<file path="src/rtl/mem_ctrl_pkg.sv">
// Shared encodings and constants for the memory controller and its byte serializer.
package mem_ctrl_pkg;

  typedef enum logic [1:0] {
    ST_IDLE  = 2'd0,
    ST_READ  = 2'd1,
    ST_WRITE = 2'd2
  } state_t;

  typedef enum logic {
    SRC_LS = 1'b0,
    SRC_IF = 1'b1
  } src_t;

  localparam logic [1:0]  IO_REGION = 2'b11;

  localparam logic [2:0]  SIZE_BYTE = 3'd1;
  localparam logic [2:0]  SIZE_HALF = 3'd2;
  localparam logic [2:0]  SIZE_WORD = 3'd4;

  localparam logic [31:0] ZERO_DATA = 32'h0;

endpackage

</file>
<file path="src/rtl/mem_ctrl_byte_serializer.sv">
// Walks one 1/2/4-byte access over the byte-wide RAM port: address stepping,
// little-endian byte capture for reads, byte drive and IO back-pressure for writes.
module mem_byte_serializer
  import mem_ctrl_pkg::*;
#(
  parameter int         ADDR_WIDTH   = 32,
  parameter int         DATA_WIDTH   = 32,
  parameter logic [1:0] IO_ADDR_BITS = IO_REGION
) (
  input  logic                  clk,
  input  logic                  rst,
  input  logic                  ena,
  input  state_t                state,
  input  logic                  start,
  input  logic [ADDR_WIDTH-1:0] start_addr,
  input  logic [DATA_WIDTH-1:0] start_data,
  input  logic [2:0]            start_size,
  input  logic [7:0]            mem_din,
  input  logic                  io_buffer_full,
  output logic [ADDR_WIDTH-1:0] mem_a,
  output logic [7:0]            mem_dout,
  output logic                  mem_wr,
  output logic                  done,
  output logic [DATA_WIDTH-1:0] rdata
);

  logic [ADDR_WIDTH-1:0] base;
  logic [DATA_WIDTH-1:0] wdata;
  logic [DATA_WIDTH-1:0] acc;
  logic [DATA_WIDTH-1:0] acc_next;
  logic [2:0]            size;
  logic [2:0]            cnt;
  logic                  resume;
  logic                  rd;
  logic                  wr;
  logic                  io_stall;
  logic                  wr_go;
  logic                  capture;

  assign rd       = (state == ST_READ);
  assign wr       = (state == ST_WRITE);
  assign io_stall = (base[17:16] == IO_ADDR_BITS) && io_buffer_full;
  assign wr_go    = wr && ena && !io_stall;
  // In READ, cnt = k captures byte k-1; the cycle after a freeze re-presents that byte's address.
  assign capture  = rd && ena && !resume && (cnt != 3'd0);

  assign mem_wr   = wr_go;
  assign mem_a    = base + ADDR_WIDTH'(resume ? cnt - 3'd1 : cnt);
  assign mem_dout = 8'(wdata >> {cnt, 3'b000});
  assign done     = (wr_go && (cnt == size - 3'd1)) || (capture && (cnt == size));
  assign rdata    = acc_next;

  // NOTE: every variable assigned in always_comb gets a default first, so no path can infer a latch.
  always_comb begin
    acc_next = acc;
    for (int i = 0; i < DATA_WIDTH / 8; i++) begin
      if (capture && (cnt == 3'(i + 1))) acc_next[8*i +: 8] = mem_din;
    end
  end

  // NOTE: the data registers are reset too (not only control), because mem_a and mem_dout must read 0 during reset.
  always_ff @(posedge clk or negedge rst) begin
    if (!rst) begin
      base   <= '0;
      wdata  <= '0;
      acc    <= '0;
      size   <= '0;
      cnt    <= '0;
      resume <= 1'b0;
    end else if (start) begin
      base   <= start_addr;
      wdata  <= start_data;
      size   <= start_size;
      cnt    <= '0;
      acc    <= '0;
      resume <= 1'b0;
    end else if (!ena) begin
      if (rd && (cnt != 3'd0)) resume <= 1'b1;
    end else if (resume) begin
      resume <= 1'b0;
    end else begin
      if ((rd && (cnt != size)) || wr_go) cnt <= cnt + 3'd1;
      acc <= acc_next;
    end
  end

endmodule

</file>
<file path="src/rtl/mem_ctrl.sv">
// Arbitrates load/store and fetch requests onto the byte-wide RAM port; LS wins,
// rollback flushes fetches and loads but lets stores finish.
module mem_ctrl
  import mem_ctrl_pkg::*;
#(
  parameter int         ADDR_WIDTH   = 32,
  parameter int         DATA_WIDTH   = 32,
  parameter logic [1:0] IO_ADDR_BITS = IO_REGION
) (
  input  logic                  clk,
  input  logic                  rst,
  input  logic                  ena,
  input  logic                  in_rollback,
  input  logic                  in_ls_ena,
  input  logic                  in_ls_iswrite,
  input  logic [ADDR_WIDTH-1:0] in_ls_addr,
  input  logic [DATA_WIDTH-1:0] in_ls_data,
  input  logic [2:0]            in_ls_size,
  output logic                  out_ls_ready,
  output logic [DATA_WIDTH-1:0] out_ls_data,
  input  logic                  in_if_ena,
  input  logic [ADDR_WIDTH-1:0] in_if_addr,
  output logic                  out_if_ready,
  output logic [31:0]           out_if_data,
  input  logic [7:0]            mem_din,
  output logic [7:0]            mem_dout,
  output logic [ADDR_WIDTH-1:0] mem_a,
  output logic                  mem_wr,
  input  logic                  io_buffer_full
);

  state_t                state;
  src_t                  owner;
  logic                  ls_pend, ls_wr, if_pend;
  logic [ADDR_WIDTH-1:0] ls_addr, if_addr;
  logic [DATA_WIDTH-1:0] ls_data;
  logic [2:0]            ls_size;

  logic                  ls_busy, if_busy, ls_new, if_new, ls_want, if_want;
  logic                  launch_ls, launch_if, start, done;
  logic                  sel_wr;
  logic [ADDR_WIDTH-1:0] sel_ls_addr, sel_if_addr;
  logic [DATA_WIDTH-1:0] sel_data, rdata;
  logic [2:0]            sel_size;

  assign ls_busy = ls_pend || ((state != ST_IDLE) && (owner == SRC_LS));
  assign if_busy = if_pend || ((state != ST_IDLE) && (owner == SRC_IF));
  // A repeat pulse from a busy source is ignored; rollback drops loads and fetches but keeps stores.
  assign ls_new  = in_ls_ena && !ls_busy && !(in_rollback && !in_ls_iswrite);
  assign if_new  = in_if_ena && !if_busy && !in_rollback;
  assign ls_want = (ls_pend && !(in_rollback && !ls_wr)) || ls_new;
  assign if_want = (if_pend && !in_rollback) || if_new;

  assign sel_wr      = ls_pend ? ls_wr   : in_ls_iswrite;
  assign sel_ls_addr = ls_pend ? ls_addr : in_ls_addr;
  assign sel_data    = ls_pend ? ls_data : in_ls_data;
  assign sel_size    = ls_pend ? ls_size : in_ls_size;
  assign sel_if_addr = if_pend ? if_addr : in_if_addr;

  assign launch_ls = ena && (state == ST_IDLE) && ls_want;
  assign launch_if = ena && (state == ST_IDLE) && !ls_want && if_want;
  assign start     = launch_ls || launch_if;

  mem_byte_serializer #(
    .ADDR_WIDTH  (ADDR_WIDTH),
    .DATA_WIDTH  (DATA_WIDTH),
    .IO_ADDR_BITS(IO_ADDR_BITS)
  ) u_ser (
    .clk           (clk),
    .rst           (rst),
    .ena           (ena),
    .state         (state),
    .start         (start),
    .start_addr    (launch_ls ? sel_ls_addr : sel_if_addr),
    .start_data    (sel_data),
    .start_size    (launch_ls ? sel_size : SIZE_WORD),
    .mem_din       (mem_din),
    .io_buffer_full(io_buffer_full),
    .mem_a         (mem_a),
    .mem_dout      (mem_dout),
    .mem_wr        (mem_wr),
    .done          (done),
    .rdata         (rdata)
  );

  // NOTE: sequential state uses non-blocking assignments so every register samples pre-edge values.
  always_ff @(posedge clk or negedge rst) begin
    if (!rst) begin
      state        <= ST_IDLE;
      owner        <= SRC_LS;
      ls_pend      <= 1'b0;
      ls_wr        <= 1'b0;
      ls_addr      <= '0;
      ls_data      <= '0;
      ls_size      <= '0;
      if_pend      <= 1'b0;
      if_addr      <= '0;
      out_ls_ready <= 1'b0;
      out_ls_data  <= '0;
      out_if_ready <= 1'b0;
      out_if_data  <= '0;
    end else begin
      out_ls_ready <= 1'b0;
      out_if_ready <= 1'b0;
      if (ena) begin
        ls_pend <= ls_want && !launch_ls;
        if_pend <= if_want && !launch_if;
        if (ls_new) begin
          ls_wr   <= in_ls_iswrite;
          ls_addr <= in_ls_addr;
          ls_data <= in_ls_data;
          ls_size <= in_ls_size;
        end
        if (if_new) if_addr <= in_if_addr;
        case (state)
          ST_IDLE: begin
            if (launch_ls) begin
              state <= sel_wr ? ST_WRITE : ST_READ;
              owner <= SRC_LS;
            end else if (launch_if) begin
              state <= ST_READ;
              owner <= SRC_IF;
            end
          end
          ST_READ: begin
            if (in_rollback) begin
              state <= ST_IDLE;
            end else if (done) begin
              state <= ST_IDLE;
              if (owner == SRC_LS) begin
                out_ls_ready <= 1'b1;
                out_ls_data  <= rdata;
              end else begin
                out_if_ready <= 1'b1;
                out_if_data  <= rdata[31:0];
              end
            end
          end
          ST_WRITE: begin
            if (done) begin
              state        <= ST_IDLE;
              out_ls_ready <= 1'b1;
              out_ls_data  <= DATA_WIDTH'(ZERO_DATA);
            end
          end
          default: state <= ST_IDLE;
        endcase
      end
    end
  end

endmodule

</file>
<file path="config.mk">
export PLATFORM = ihp-sg13g2
export DESIGN_NAME = mem_ctrl
export DESIGN_NICKNAME = d
export VERILOG_FILES = /design/src/rtl/mem_ctrl_pkg.sv /design/src/rtl/mem_ctrl_byte_serializer.sv /design/src/rtl/mem_ctrl.sv
export SDC_FILE = /design/constraint.sdc
export NUM_CORES = 1
export LEC_CHECK = 0
export BUFFER_PORTS_ARGS = -buffer_cell sg13g2_buf_2
export CAP_MARGIN = 30
export CORE_AREA = 18 18 237 240
export CTS_BUF_LIST = sg13g2_buf_4 sg13g2_buf_8
export CTS_CLUSTER_DIAMETER = 80
export CTS_CLUSTER_SIZE = 5
export DETAILED_ROUTE_END_ITERATION = 12
export DIE_AREA = 0 0 255 258
export PLACE_DENSITY = 0.78
export SLEW_MARGIN = 20
export SYNTH_ARGS = -nofsm -noshare
export SYNTH_HDL_FRONTEND = slang
export SYNTH_SLANG_ARGS = --single-unit
</file>
<file path="constraint.sdc">
create_clock -name clk -period 3.05 [get_ports clk]
set_input_delay 0 -clock clk [delete_from_list [all_inputs] [get_ports clk]]
set_output_delay 0 -clock clk [all_outputs]
set_load 0.02 [all_outputs]
</file>
Word level (Yosys, flattened, before mapping)
Index checks and enable logic that the tools add are counted.
W data, S select, Z words.
{ "word_totals": {"reg_bits": 274, "out_inout_bits": 107, "word_cells": 153, "input_bits": 115} }
{ "classes": {"addsub": 4, "bitwise_logic": 2, "n_mux": 46, "n_reduce_logical": 65, "eq_ne": 16, "n_shift": 1} }
{ "op_table": {"columns": ["cell", "count"], "rows": [
  ["$mux W32", 12],
  ["$pmux W32 S2", 1],
  ["$add A32 B32 Y32", 1],
  ["$mux W8", 4],
  ["$shr A32 B6 Y8", 1],
  ["$logic_and A1 B1 Y1", 30],
  ["$mux W3", 6],
  ["$mux W1", 16],
  ["$logic_not A1 Y1", 12],
  ["$mux W2", 5],
  ["$ne A2 B2 Y1 const B", 5],
  ["$reduce_bool A2 Y1", 5],
  ["$reduce_and A2 Y1", 4],
  ["$logic_or A1 B1 Y1", 7],
  ["$eq A3 B2 Y1 const B", 2],
  ["$eq A3 B3 Y1", 2],
  ["$pmux W2 S3", 1],
  ["$reduce_and A3 Y1", 2],
  ["$reduce_and A6 Y1", 1],
  ["$reduce_bool A3 Y1", 2],
  ["$reduce_and A5 Y1", 1],
  ["$eq A2 B2 Y1 const B", 2],
  ["$sub A3 B1 Y4 const B", 1],
  ["$add A3 B1 Y3 const B", 1],
  ["9 further kinds", 10]
]} }

Depth between registers and ports, before layout
Gate-level depths: netlist of run 1.
{ "depth": {"word_depth": 13, "ltp_mapped": 12, "depth_no_buf": 8} }

Cells and area by module
From an unflattened synthesis of run 1, not the netlist that was laid out.
{ "hier_totals": {"cells_unflattened": 1208, "hier_area_um2": 26389.9} }
{ "modules_own_cells": {"columns": ["module", "n_inst", "area_per_inst_um2", "cells_each", "seq_area_each_um2"], "rows": [
  ["mem_ctrl", 1, 15250.0, 592, 8377.1],
  ["mem_byte_serializer", 1, 11139.9, 616, 5045.8]
]} }

Worst setup path after synthesis of run 1
OpenSTA, ideal clock, no wires.
{ "synth_timing": {"path_type": "register -> output", "from": "register u_ser.resume", "to": "output port mem_a[27]", "arrival_time_ns": 1.495, "required_ns": 3.050, "path_stages_with_launch": 11, "path_buffers": 2, "slack_ns": 1.555, "cell_sequence": "dfrbpq_1 -> buf_16 -> nor2b_2 -> o21ai_1 -> a221oi_1 -> o21ai_1 -> buf_8 -> a21oi_2 -> nand2b_1 -> nand4_1 -> a221oi_1"} }
{ "synth_between": {"elab_chain_cells": 2} }
{ "synth_lines": {"columns": ["item", "line", "source"], "rows": [
  ["start: declaration", "mem_ctrl_byte_serializer.sv:33", "logic resume;"],
  ["start signal: assignment", "mem_ctrl_byte_serializer.sv:69", "resume <= 1'b0;"],
  ["start signal: assignment", "mem_ctrl_byte_serializer.sv:76", "resume <= 1'b0;"],
  ["start signal: assignment", "mem_ctrl_byte_serializer.sv:78", "if (rd && (cnt != 3'd0)) resume <= 1'b1;"],
  ["$mux W32", "mem_ctrl_byte_serializer.sv:48", "assign mem_a = base + ADDR_WIDTH'(resume ? cnt - 3'd1 : cnt);"],
  ["$add A32 B32 Y32", "mem_ctrl_byte_serializer.sv:48", null],
  ["end: declaration", "mem_ctrl.sv:27", "output logic [ADDR_WIDTH-1:0] mem_a,"]
]} }
No other way between the ends.

Worst setup path in the final report of run 1
{ "layout_timing": {"from": "register u_ser.cnt[2]", "to": "output port mem_a[27]"} }
{ "layout_between": {"elab_chain_cells": 3} }
{ "layout_lines": {"columns": ["item", "line", "source"], "rows": [
  ["start: declaration", "mem_ctrl_byte_serializer.sv:32", "logic [2:0] cnt;"],
  ["start signal: assignment", "mem_ctrl_byte_serializer.sv:82", "if ((rd && (cnt != size)) || wr_go) cnt <= cnt + 3'd1;"],
  ["$sub A3 B1 Y4", "mem_ctrl_byte_serializer.sv:48", null],
  ["$mux W32 *", "mem_ctrl_byte_serializer.sv:48", null],
  ["$add A32 B32 Y32 *", "mem_ctrl_byte_serializer.sv:48", null]
]} }
Mark *: on every way between the ends. The rest lies on a longest branch, timed or not.

==> flow_summary.json, run 1 <==
{
  "outcome": "finished clean",
  "seq_area_frac_synth": 0.515,
  "tightest_slew_ps": 789,
  "grt_usage": 0.105,
  "grt_pass1_wl_mm": 83.2,
  "timing.slew.headroom": 0.685,
  "grt_max_degree": 9,
  "synth_warnings": 1,
  "drv_fanout": 0,
  "antenna_found_initial": 0,
  "yosys.cell_types.count": 39,
  "avgSynthCellArea_um2": 18.2,
  "initial_core_util": 0.545,
  "crit_required_ps": 3050,
  "cts_buffers": 64,
  "syn_to_final_growth_pct": 20.4,
  "die_y_um": 258,
  "hp-class": "in2reg",
  "worst-path-max-fanout": 8,
  "vias": 11700,
  "wl_per_cell_um": 28.8,
  "clk_path_buf_depth": 3,
  "synthesis.area_mm2": 0.0261,
  "max_cap_viol_count": 0,
  "via_per_inst": 6.27,
  "setup_viol": 0,
  "nets": 1982,
  "ys_seq_elements": 274,
  "endpoint_kind": "primary output",
  "p_int_mw": 10.0,
  "cts.clk_slew.worst_paths_ps": 30,
  "synth_nets": 1550,
  "num-fill-cells": 2265,
  "fin_tns_setup_ps": 0,
  "ant_nets": 0,
  "cts_setup_buffers": 0,
  "finalCritPeriodShare": 0.783,
  "ioPinCount": 222,
  "synthFlopType": "dfrbpq_1",
  "reg2reg_slack_ps": 1030,
  "grt_pass1_vias": 12200,
  "routed_wl_mm": 53.8,
  "seqCellArea_mm2": 0.0134,
  "drt_iter0_drc": 677,
  "start_kind": "register",
  "ir_drop_mv": 26.4,
  "hpwl_mm": 41.0,
  "place_congestion": 0.513,
  "n_antenna_cell": 0,
  "firstDrtPassIters": 5,
  "clockPowerShare": 0.187,
  "mostFrequentLayoutCells": "dfrbpq_1 (274), buf_2 (221), mux2_1 (209)",
  "hold_viol_final": 0,
  "dieArea_mm2": 0.0658,
  "fmax_ghz": 0.419,
  "cts_root_buf": "buf_8",
  "cts_tree": "built",
  "layout-drive-gt1-share": 0.161,
  "final_max_slew_viol_count": 0,
  "die_x_um": 255,
  "globalRoute.totalOverflow": 0,
  "final_common_cell": "dfrbpq_1",
  "htreeDepth": 3,
  "synth_cells": 1435,
  "final_util": 0.656,
  "switching_share": 0.270,
  "seqPwrFrac": 0.522,
  "critPathKind": "reg2out",
  "powerDensity_mw_per_mm2": 438,
  "core_mm2": 0.0479,
  "remaining_drc_errors": 0,
  "min_period_ps": 2390,
  "clock-sinks": 274,
  "critical_path_arrival_ps": 2390,
  "clock_skew_ps": 8.86,
  "power_switching_mw": 3.71,
  "pwr-share-comb": 0.291,
  "rsz0062_at_grt": "false",
  "p_leak_nw": 1260,
  "nWellTaps": 0,
  "multi_input_area_mm2": 0.0114,
  "io_buffer_count": 221,
  "clkLatencyLatePin_ps": 290,
  "rows": 58
}
-- registers in the layout, summed over array words and instances, names as in the netlist --
name          flops
if_addr          32
if_pend           1
ls_addr          32
ls_data          32
ls_pend           1
ls_size           3
ls_wr             1
out_if_data      32
out_if_ready      1
out_ls_data      32
out_ls_ready      1
owner             1
state             2
u_ser.acc        32
u_ser.base       32
u_ser.cnt         3
u_ser.resume      1
u_ser.size        3
u_ser.wdata      32
-- what timing repair did --
action / CTS / global route
hold buffers: 103 / 0
gates resized for setup: 0 / 0
endpoints found under the hold margin: 163 / 0
-- cells in the mapped netlist (2+ instances only) --
master	number	area, um^2
nand2b_2	2	29.0
mux4_1	8	305
and4_1	2	29.0
or2_1	8	72.6
and2_1	82	744
xor2_1	8	116
or4_1	3	43.5
nand4_1	17	185
nor3_2	3	49.0
a221oi_1	3	43.5
nand2b_1	16	145
buf_2	37	336
and3_1	8	102
a21oi_2	2	29.0
inv_1	19	103
buf_1	86	624
nand3_1	23	209
buf_8	6	142
a21o_1	4	50.8
a22oi_1	7	75.9
mux2_1	209	3790
nand2_1	187	1360
o21ai_1	176	1600
nor2_1	36	261
buf_4	2	29.0
nor3_1	22	200
nor4_2	2	43.5
nor4_1	10	109
a21oi_1	77	699
or3_1	4	50.8
nor2b_1	49	445
and3_2	3	38.1
xnor2_1	35	508
dfrbpq_1	274	13400
-- final cells by class --
| class | count | area share |
|---|---|---|
| Clock buffer | 65 | 0.0488 |
| Timing Repair Buffer | 498 | 0.158 |
| Multi-Input combinational cell | 1010 | 0.362 |
| Inverter | 19 | 0.00329 |
| Sequential cell | 274 | 0.428 |
| Clock inverter | 1 | 0.000173 |
-- kinds of logic after synthesis --
group	synth area share
DFF	0.515
AOI/OAI and AO/OA	0.0957
xor gates and xnor gates	0.0239
buffers and inverters	0.0491
and+or+nand+nor	0.159
muxes	0.157
-- power groups by stage --
| stage | clock network, mW | registers, mW | logic [mW] |
|---|---|---|---|
| floorplan | 0 | 6.90 | 3.06 |
| global placement | 0 | 7.16 | 3.82 |
| detailed placement | 0 | 7.20 | 3.89 |
| CTS | 2.59 | 7.17 | 4.00 |
| global route | 2.73 | 7.28 | 4.37 |
| finish | 2.58 | 7.17 | 4.00 |
-- worst max-delay path, cell delays in order (launching register included) --
cell and delay, ps:
dfrbpq_1 200, buf_1 170, nand2_1 120, nor3_1 140, nor3_2 70, o21ai_1 270
buf_1 230, a21oi_1 120, or3_1 250, and2_1 100, a221oi_1 250, buf_2 180
-- worst paths after layout --
path / startpoint / endpoint / cells after the start
max: u_ser.cnt[2]$_DFFE_PN0P_ / mem_a[27] / 11
min: mem_din[4] / u_ser.acc[12]$_DFFE_PN0P_ / 3
max reg2reg: u_ser.cnt[2]$_DFFE_PN0P_ / out_if_data[18]$_DFFE_PN0P_ / 10
min reg2reg: out_ls_data[15]$_DFFE_PN0P_ / out_ls_data[15]$_DFFE_PN0P_ / 2
max in group asynchronous: rst / if_addr[19]$_DFFE_PN0P_ / 6
min in group asynchronous: rst / out_ls_data[5]$_DFFE_PN0P_ / 2
-- stage by stage --
stage / hold slack (ps) / total power [mW] / std cells / instance area, um^2 / worst slack (ps)
3_3_place_gp: 142 / 11.0 / 1698 / 28200 / 1070
2_1_floorplan: 97.0 / 9.96 / 1435 / 26100 / 1550
5_1_grt: 23.2 / 14.4 / 1867 / 31400 / 473
6_report: 52.5 / 13.7 / 1867 / 31400 / 663
4_1_cts: 26.4 / 13.8 / 1867 / 31400 / 682
3_5_place_dp: 144 / 11.1 / 1698 / 28200 / 1030
-- layer usage --
layer	track usage	wire, um	up-vias
Metal3	0.165	23600	232
Metal2	0.267	29000	5474
Metal1	-	-	6006
Metal4	0.000334	1180	2
Metal5	0.000262	36	-
Power figures use the tool's default switching activity.
==> inputs of run 2 (changes only) <==
--- a/config.mk
+++ b/config.mk
@@ -5,15 +5,16 @@
 export SDC_FILE = /design/constraint.sdc
 export NUM_CORES = 1
 export LEC_CHECK = 0
+export ABC_AREA = 1
 export BUFFER_PORTS_ARGS = -buffer_cell sg13g2_buf_2
 export CAP_MARGIN = 30
-export CORE_AREA = 18 18 237 240
+export CORE_AREA = 18 18 239 242
 export CTS_BUF_LIST = sg13g2_buf_4 sg13g2_buf_8
 export CTS_CLUSTER_DIAMETER = 80
 export CTS_CLUSTER_SIZE = 5
 export DETAILED_ROUTE_END_ITERATION = 12
-export DIE_AREA = 0 0 255 258
-export PLACE_DENSITY = 0.78
+export DIE_AREA = 0 0 257 260
+export PLACE_DENSITY = 0.79
 export SLEW_MARGIN = 20
 export SYNTH_ARGS = -nofsm -noshare
 export SYNTH_HDL_FRONTEND = slang
==> constraint.sdc (replaced) <==
create_clock -name clk -period 2.1 [get_ports clk]
set_input_delay 0 -clock clk [delete_from_list [all_inputs] [get_ports clk]]
set_output_delay 0 -clock clk [all_outputs]
set_load 0.02 [all_outputs]
==> flow_summary.json, run 2 <==
{
  "powerDensity_mw_per_mm2": 688,
  "tightest_slew_ps": 352,
  "antenna_found_initial": 0,
  "n_antenna_cell": 0,
  "clk_path_buf_depth": 3,
  "worst-path-max-fanout": 5,
  "final_max_slew_viol_count": 0,
  "path_buf_inv": 2,
  "fmax_ghz": 0.404,
  "cts_buffers": 65,
  "design_area_mm2": 0.0322,
  "start_kind": "register",
  "yosys-top-cells-area": "dfrbpq_1 (53%), o21ai_1 (14%), nand2_1 (8.4%)",
  "endpoint_kind": "primary output",
  "holdWs_ps": 65.5,
  "seq_area_frac_synth": 0.527,
  "seqPwrFrac": 0.482,
  "cts_root_buf": "buf_8",
  "htreeDepth": 3,
  "final_util": 0.655,
  "synth_warnings": 1,
  "critPathTopFamily": "simple AND/OR/NAND/NOR gates",
  "synthesis.area_mm2": 0.0255,
  "place_inst": 2017,
  "ys_seq_elements": 274,
  "total_power_mw": 22.1,
  "cts.clk_slew.worst_paths_ps": 30,
  "outcome": "complete, but fails checks",
  "wl_per_cell_um": 26.0,
  "synth_commonest_cells": "o21ai_1 (388), nand2_1 (294), dfrbpq_1 (274)",
  "clkLatencyLatePin_ps": 300,
  "globalRoute.totalOverflow": 0,
  "critPathKind": "reg2out",
  "num-fill-cells": 2322,
  "syn_to_final_growth_pct": 26.4,
  "core_mm2": 0.0491,
  "power_switching_mw": 6.89,
  "timing.slew.headroom": 0.860,
  "p_leak_nw": 1310,
  "ant_nets": 0,
  "grt_usage": 0.111,
  "ir_drop_mv": 21.5,
  "cp_common_cell": "nand3_1",
  "drt_iter0_drc": 900,
  "placed_area_mm2": 0.0282,
  "min_period_ps": 2480,
  "nWellTaps": 0,
  "ioPinCount": 222,
  "setup.worst_path.start": "u_ser.cnt[0]$_DFFE_PN0P_",
  "firstDrtPassIters": 5,
  "post-synth-top-count-cell": "o21ai_1",
  "layout-drive-gt1-share": 0.171,
  "hp-class": "in2reg",
  "violations": "setup timing",
  "rsz0062_at_grt": "true",
  "hpwl_mm": 42.5,
  "r2r_start": "u_ser.cnt[2]$_DFFE_PN0P_",
  "worst_slack_ps": -376,
  "avgSynthCellArea_um2": 15.1,
  "via_per_inst": 6.08,
  "synth_nets": 1803,
  "nets": 2361,
  "io_buffer_count": 221,
  "fin_tns_setup_ps": -4880,
  "setup_viol": 21,
  "yosys.cell_types.count": 28,
  "switching_share": 0.311,
  "rows": 59,
  "clock_skew_ps": 14.0,
  "die_x_um": 257,
  "stdcell_count": 2248,
  "vias": 13700,
  "hold_viol_final": 0,
  "pre_cts_slack_ps": -85.9,
  "p_int_mw": 15.3,
  "crit_chain": "buf_1 -> nand2_2 -> nand3_1 -> nand3_1 -> nand2_2 -> nand3_1 -> nand2_2 -> nand3_1 -> nand2_2 -> nand3_1 -> nand2_2 -> nand3_1 -> nand2_2 -> nand3_1 -> nand2_2 -> nand3_1 -> nand2_2 -> nand3_1 -> nand2_2 -> nand3_1 -> nand2_1 -> xnor2_1 -> buf_2",
  "place_congestion": 0.523,
  "pwr-share-comb": 0.347,
  "yosys.area.top_type_share": 0.527,
  "multi_input_area_mm2": 0.0101,
  "synthFlopType": "dfrbpq_1",
  "grt_pass1_vias": 13400,
  "hold_start": "in_if_ena",
  "grt_max_degree": 9,
  "cts_tree": "built",
  "routed_wl_mm": 58.5,
  "drv_fanout": 0,
  "dieArea_mm2": 0.0668,
  "clock-sinks": 274,
  "initial_core_util": 0.518,
  "die_y_um": 260,
  "max_stage_delay_ps": 220,
  "final_common_cell": "o21ai_1",
  "mostFrequentLayoutCells": "o21ai_1 (388), dfrbpq_1 (271), nand2_1 (269)",
  "synth_top_cell_by_area": "dfrbpq_1",
  "clockPowerShare": 0.171,
  "max_cap_viol_count": 0,
  "crit_required_ps": 2100,
  "seqCellArea_mm2": 0.0134,
  "remaining_drc_errors": 0,
  "grt_pass1_wl_mm": 89.8,
  "slowest_stage": "dfrbpq_2",
  "synth_cells": 1688,
  "critical_path_arrival_ps": 2480,
  "finalCritPeriodShare": 1.18
}
## run 2: repair_timing
item                       in CTS  in global routing
setup buffers                  38                 26
hold buffers                  103                  0
setup endpoints to repair      16                 26
hold endpoints to repair      120                  0
pin swaps                      11                 14
resized for setup              42                 21
## run 2: path summary, 6_finish.rpt
path / end / slack (ps) / cells past startpoint
setup / recovery: mem_a[23] / -380 / 23
hold reg to reg: out_if_data[24]$_DFFE_PN0P_ / 290 / 2
setup reg to reg: out_ls_data[5]$_DFFE_PN0P_ / 190 / 12
hold / removal: if_pend$_DFFE_PN0P_ / 70 / 5
min in group asynchronous: out_if_data[25]$_DFFE_PN0P_ / 340 / 2
max in group asynchronous: out_ls_data[17]$_DFFE_PN0P_ / 1010 / 5
## run 2: tightest hold or removal path: cells and delay by family
kind,cells,cell delay [ps]
simple gates,2,130
compound gates,2,130
buf+inv,1,70
## run 2: kinds of logic (layout without fill, tap and decap cells)
logic type | after synthesis | after routing | share of synthesized area
buf+inv | 329 | 889 | 0.0811
xor+xnor | 62 | 62 | 0.0354
compound gates | 473 | 473 | 0.170
simple gates | 516 | 516 | 0.162
flops | 274 | 274 | 0.527
mux | 34 | 34 | 0.0242
## run 2: layer usage
metal   global-route usage  vias to the layer above  wire length [um]
Metal1                   -                     6797                 -
Metal5                   0                        -                 7
Metal4             0.00471                        6              3430
Metal3               0.171                      573             25100
Metal2               0.281                     6289             30000
## run 2: final cells by class
type	count	area share
inverter	225	0.0386
sequential	274	0.417
multi-input combinational	1085	0.314
clock buffer	66	0.0484
clock inverter	3	0.000507
timing repair buffer	595	0.181
## run 2: power by group through the flow
stage	Sequential [mW]	Clock, mW	Combinational, mW
2_1_floorplan	10.6	0	4.36
3_3_place_gp	10.6	0	6.59
3_5_place_dp	10.7	0	6.80
4_1_cts	10.7	3.79	7.31
5_1_grt	10.8	4.01	8.43
6_report	10.7	3.78	7.69
==> inputs of run 3 (changes only) <==
--- a/config.mk
+++ b/config.mk
@@ -14,6 +14,7 @@
 export CTS_CLUSTER_SIZE = 5
 export DETAILED_ROUTE_END_ITERATION = 12
 export DIE_AREA = 0 0 257 260
+export MAX_ROUTING_LAYER = Metal4
 export PLACE_DENSITY = 0.79
 export SLEW_MARGIN = 20
 export SYNTH_ARGS = -nofsm -noshare
==> flow_summary.json, run 3 (synthesized netlist as in run 2, its figures left out) <==
{
  "crit_required_ps": 2100,
  "antenna_found_initial": 0,
  "wl_per_cell_um": 26.0,
  "mostFrequentLayoutCells": "o21ai_1 (388), dfrbpq_1 (271), nand2_1 (267)",
  "rsz0062_at_grt": "true",
  "powerDensity_mw_per_mm2": 687,
  "tightest_slew_ps": 354,
  "grt_usage": 0.154,
  "grt_pass1_vias": 13500,
  "initial_core_util": 0.518,
  "cts.clk_slew.worst_paths_ps": 30,
  "cts_tree": "built",
  "globalRoute.totalOverflow": 0,
  "clkLatencyLatePin_ps": 300,
  "cts_buffers": 65,
  "core_mm2": 0.0491,
  "switching_share": 0.311,
  "max_stage_delay_ps": 210,
  "fin_tns_setup_ps": -3190,
  "layout-drive-gt1-share": 0.174,
  "seqPwrFrac": 0.483,
  "drv_fanout": 0,
  "seqCellArea_mm2": 0.0134,
  "timing.slew.headroom": 0.859,
  "critPathTopFamily": "simple AND/OR/NAND/NOR gates",
  "crit_chain": "nor2_2 -> nand3_1 -> buf_2 -> buf_1 -> buf_2 -> buf_8 -> xnor2_1 -> inv_2 -> nor2_2 -> and3_1 -> nand2_2 -> nand2_2 -> nand2_2 -> nand2_2 -> nand2_2 -> nand2_2 -> nand2_2 -> nand2_2 -> nand2_2 -> nand2_2 -> buf_2 -> xnor2_1 -> buf_2",
  "grt_max_degree": 9,
  "clock-sinks": 274,
  "syn_to_final_growth_pct": 26.3,
  "design_area_mm2": 0.0321,
  "hold_viol_final": 0,
  "htreeDepth": 3,
  "p_leak_nw": 1310,
  "die_x_um": 257,
  "cp_common_cell": "nand2_2",
  "min_period_ps": 2390,
  "critPathKind": "reg2out",
  "final_util": 0.654,
  "multi_input_area_mm2": 0.0101,
  "via_per_inst": 6.06,
  "die_y_um": 260,
  "fmax_ghz": 0.418,
  "clock_skew_ps": 13.2,
  "nWellTaps": 0,
  "vias": 13600,
  "num-fill-cells": 2332,
  "violations": "setup timing",
  "pwr-share-comb": 0.345,
  "nets": 2353,
  "slowest_stage": "dfrbpq_2",
  "ant_nets": 0,
  "final_common_cell": "o21ai_1",
  "worst-path-max-fanout": 8,
  "n_antenna_cell": 0,
  "drt_iter0_drc": 899,
  "p_int_mw": 15.2,
  "io_buffer_count": 221,
  "hpwl_mm": 42.5,
  "max_cap_viol_count": 0,
  "place_congestion": 0.651,
  "placed_area_mm2": 0.0282,
  "setup_viol": 17,
  "ioPinCount": 222,
  "final_max_slew_viol_count": 0,
  "power_switching_mw": 6.87,
  "routed_wl_mm": 58.2,
  "path_buf_inv": 7,
  "firstDrtPassIters": 5,
  "clockPowerShare": 0.171,
  "finalCritPeriodShare": 1.14,
  "endpoint_kind": "primary output",
  "worst_slack_ps": -291,
  "ir_drop_mv": 21.6,
  "critical_path_arrival_ps": 2390,
  "start_kind": "register",
  "clk_path_buf_depth": 3,
  "cts_root_buf": "buf_8",
  "pre_cts_slack_ps": -85.9,
  "outcome": "complete, but fails checks",
  "remaining_drc_errors": 0,
  "dieArea_mm2": 0.0668,
  "grt_pass1_wl_mm": 90.1,
  "hp-class": "in2reg",
  "rows": 59
}
run 3: changes by cell type in the layout (fill, tap and decap cells not counted), sizes merged:
cell  previous run  this run
buf            558       550
run 3: timing repair:
item                                    4_1_cts  5_1_grt
hold buffers                                103        0
pin swaps                                    11       15
endpoints found under the hold margin       120        0
endpoints found under the setup margin       16       26
gates cloned                                  0        0
resized for setup                            42       26
setup buffers                                38       26
run 3: final timing paths:
kind / startpoint / to / slack (ps) / cells past startpoint
min in group asynchronous: rst / out_if_data[25]$_DFFE_PN0P_ / 340 / 2
worst min register to register: out_if_data[24]$_DFFE_PN0P_ / out_if_data[24]$_DFFE_PN0P_ / 290 / 2
worst min-delay path: in_if_ena / if_pend$_DFFE_PN0P_ / 60 / 5
worst max-delay path: u_ser.cnt[1]$_DFFE_PN0P_ / mem_a[27] / -290 / 23
worst max register to register: u_ser.cnt[2]$_DFFE_PN0P_ / out_ls_data[5]$_DFFE_PN0P_ / 220 / 12
max in group asynchronous: rst / if_addr[27]$_DFFE_PN0P_ / 1010 / 5
run 3: worst register-to-register path: stages, from the launching register on:
cell	delay (ps)
dfrbpq_1	190
buf_1	170
nor2_1	120
nor2_1	70
inv_1	50
nor3_1	200
nand2_1	90
o21ai_1	110
and2_1	250
buf_8	140
buf_1	160
buf_1	140
o21ai_1	70
run 3: cell type report:
type / count / area share
Sequential cell: 274 / 0.418
Multi-Input combinational cell: 1085 / 0.315
Timing Repair Buffer: 587 / 0.179
Clock buffer: 66 / 0.0484
Inverter: 225 / 0.0386
Clock inverter: 3 / 0.000508
run 3: metrics by stage:
step	power [mW]	hold slack (ps)	instances
4_1_cts	21.8	31.5	2227
3_5_place_dp	17.5	179	2017
5_1_grt	23.2	52.3	2240
3_3_place_gp	17.2	178	2017
2_1_floorplan	15.0	97.0	1688
6_report	22.1	61.1	2240
run 3: power by group through the flow:
stage	combinational, mW	sequential, mW	clock (mW)
global placement	6.59	10.6	0
global route	8.38	10.8	4.01
CTS	7.31	10.7	3.79
finish	7.62	10.7	3.79
detailed placement	6.80	10.7	0
floorplan	4.36	10.6	0
run 3: per-layer routing:
layer   share of wire  vias up  wire [um]  GRT usage
Metal3           0.43      553      25000      0.171
Metal4          0.058        0       3400    0.00471
Metal2           0.51     6244      29800      0.280
Metal1              -     6779          -          -
Metal5              0        -          0          -
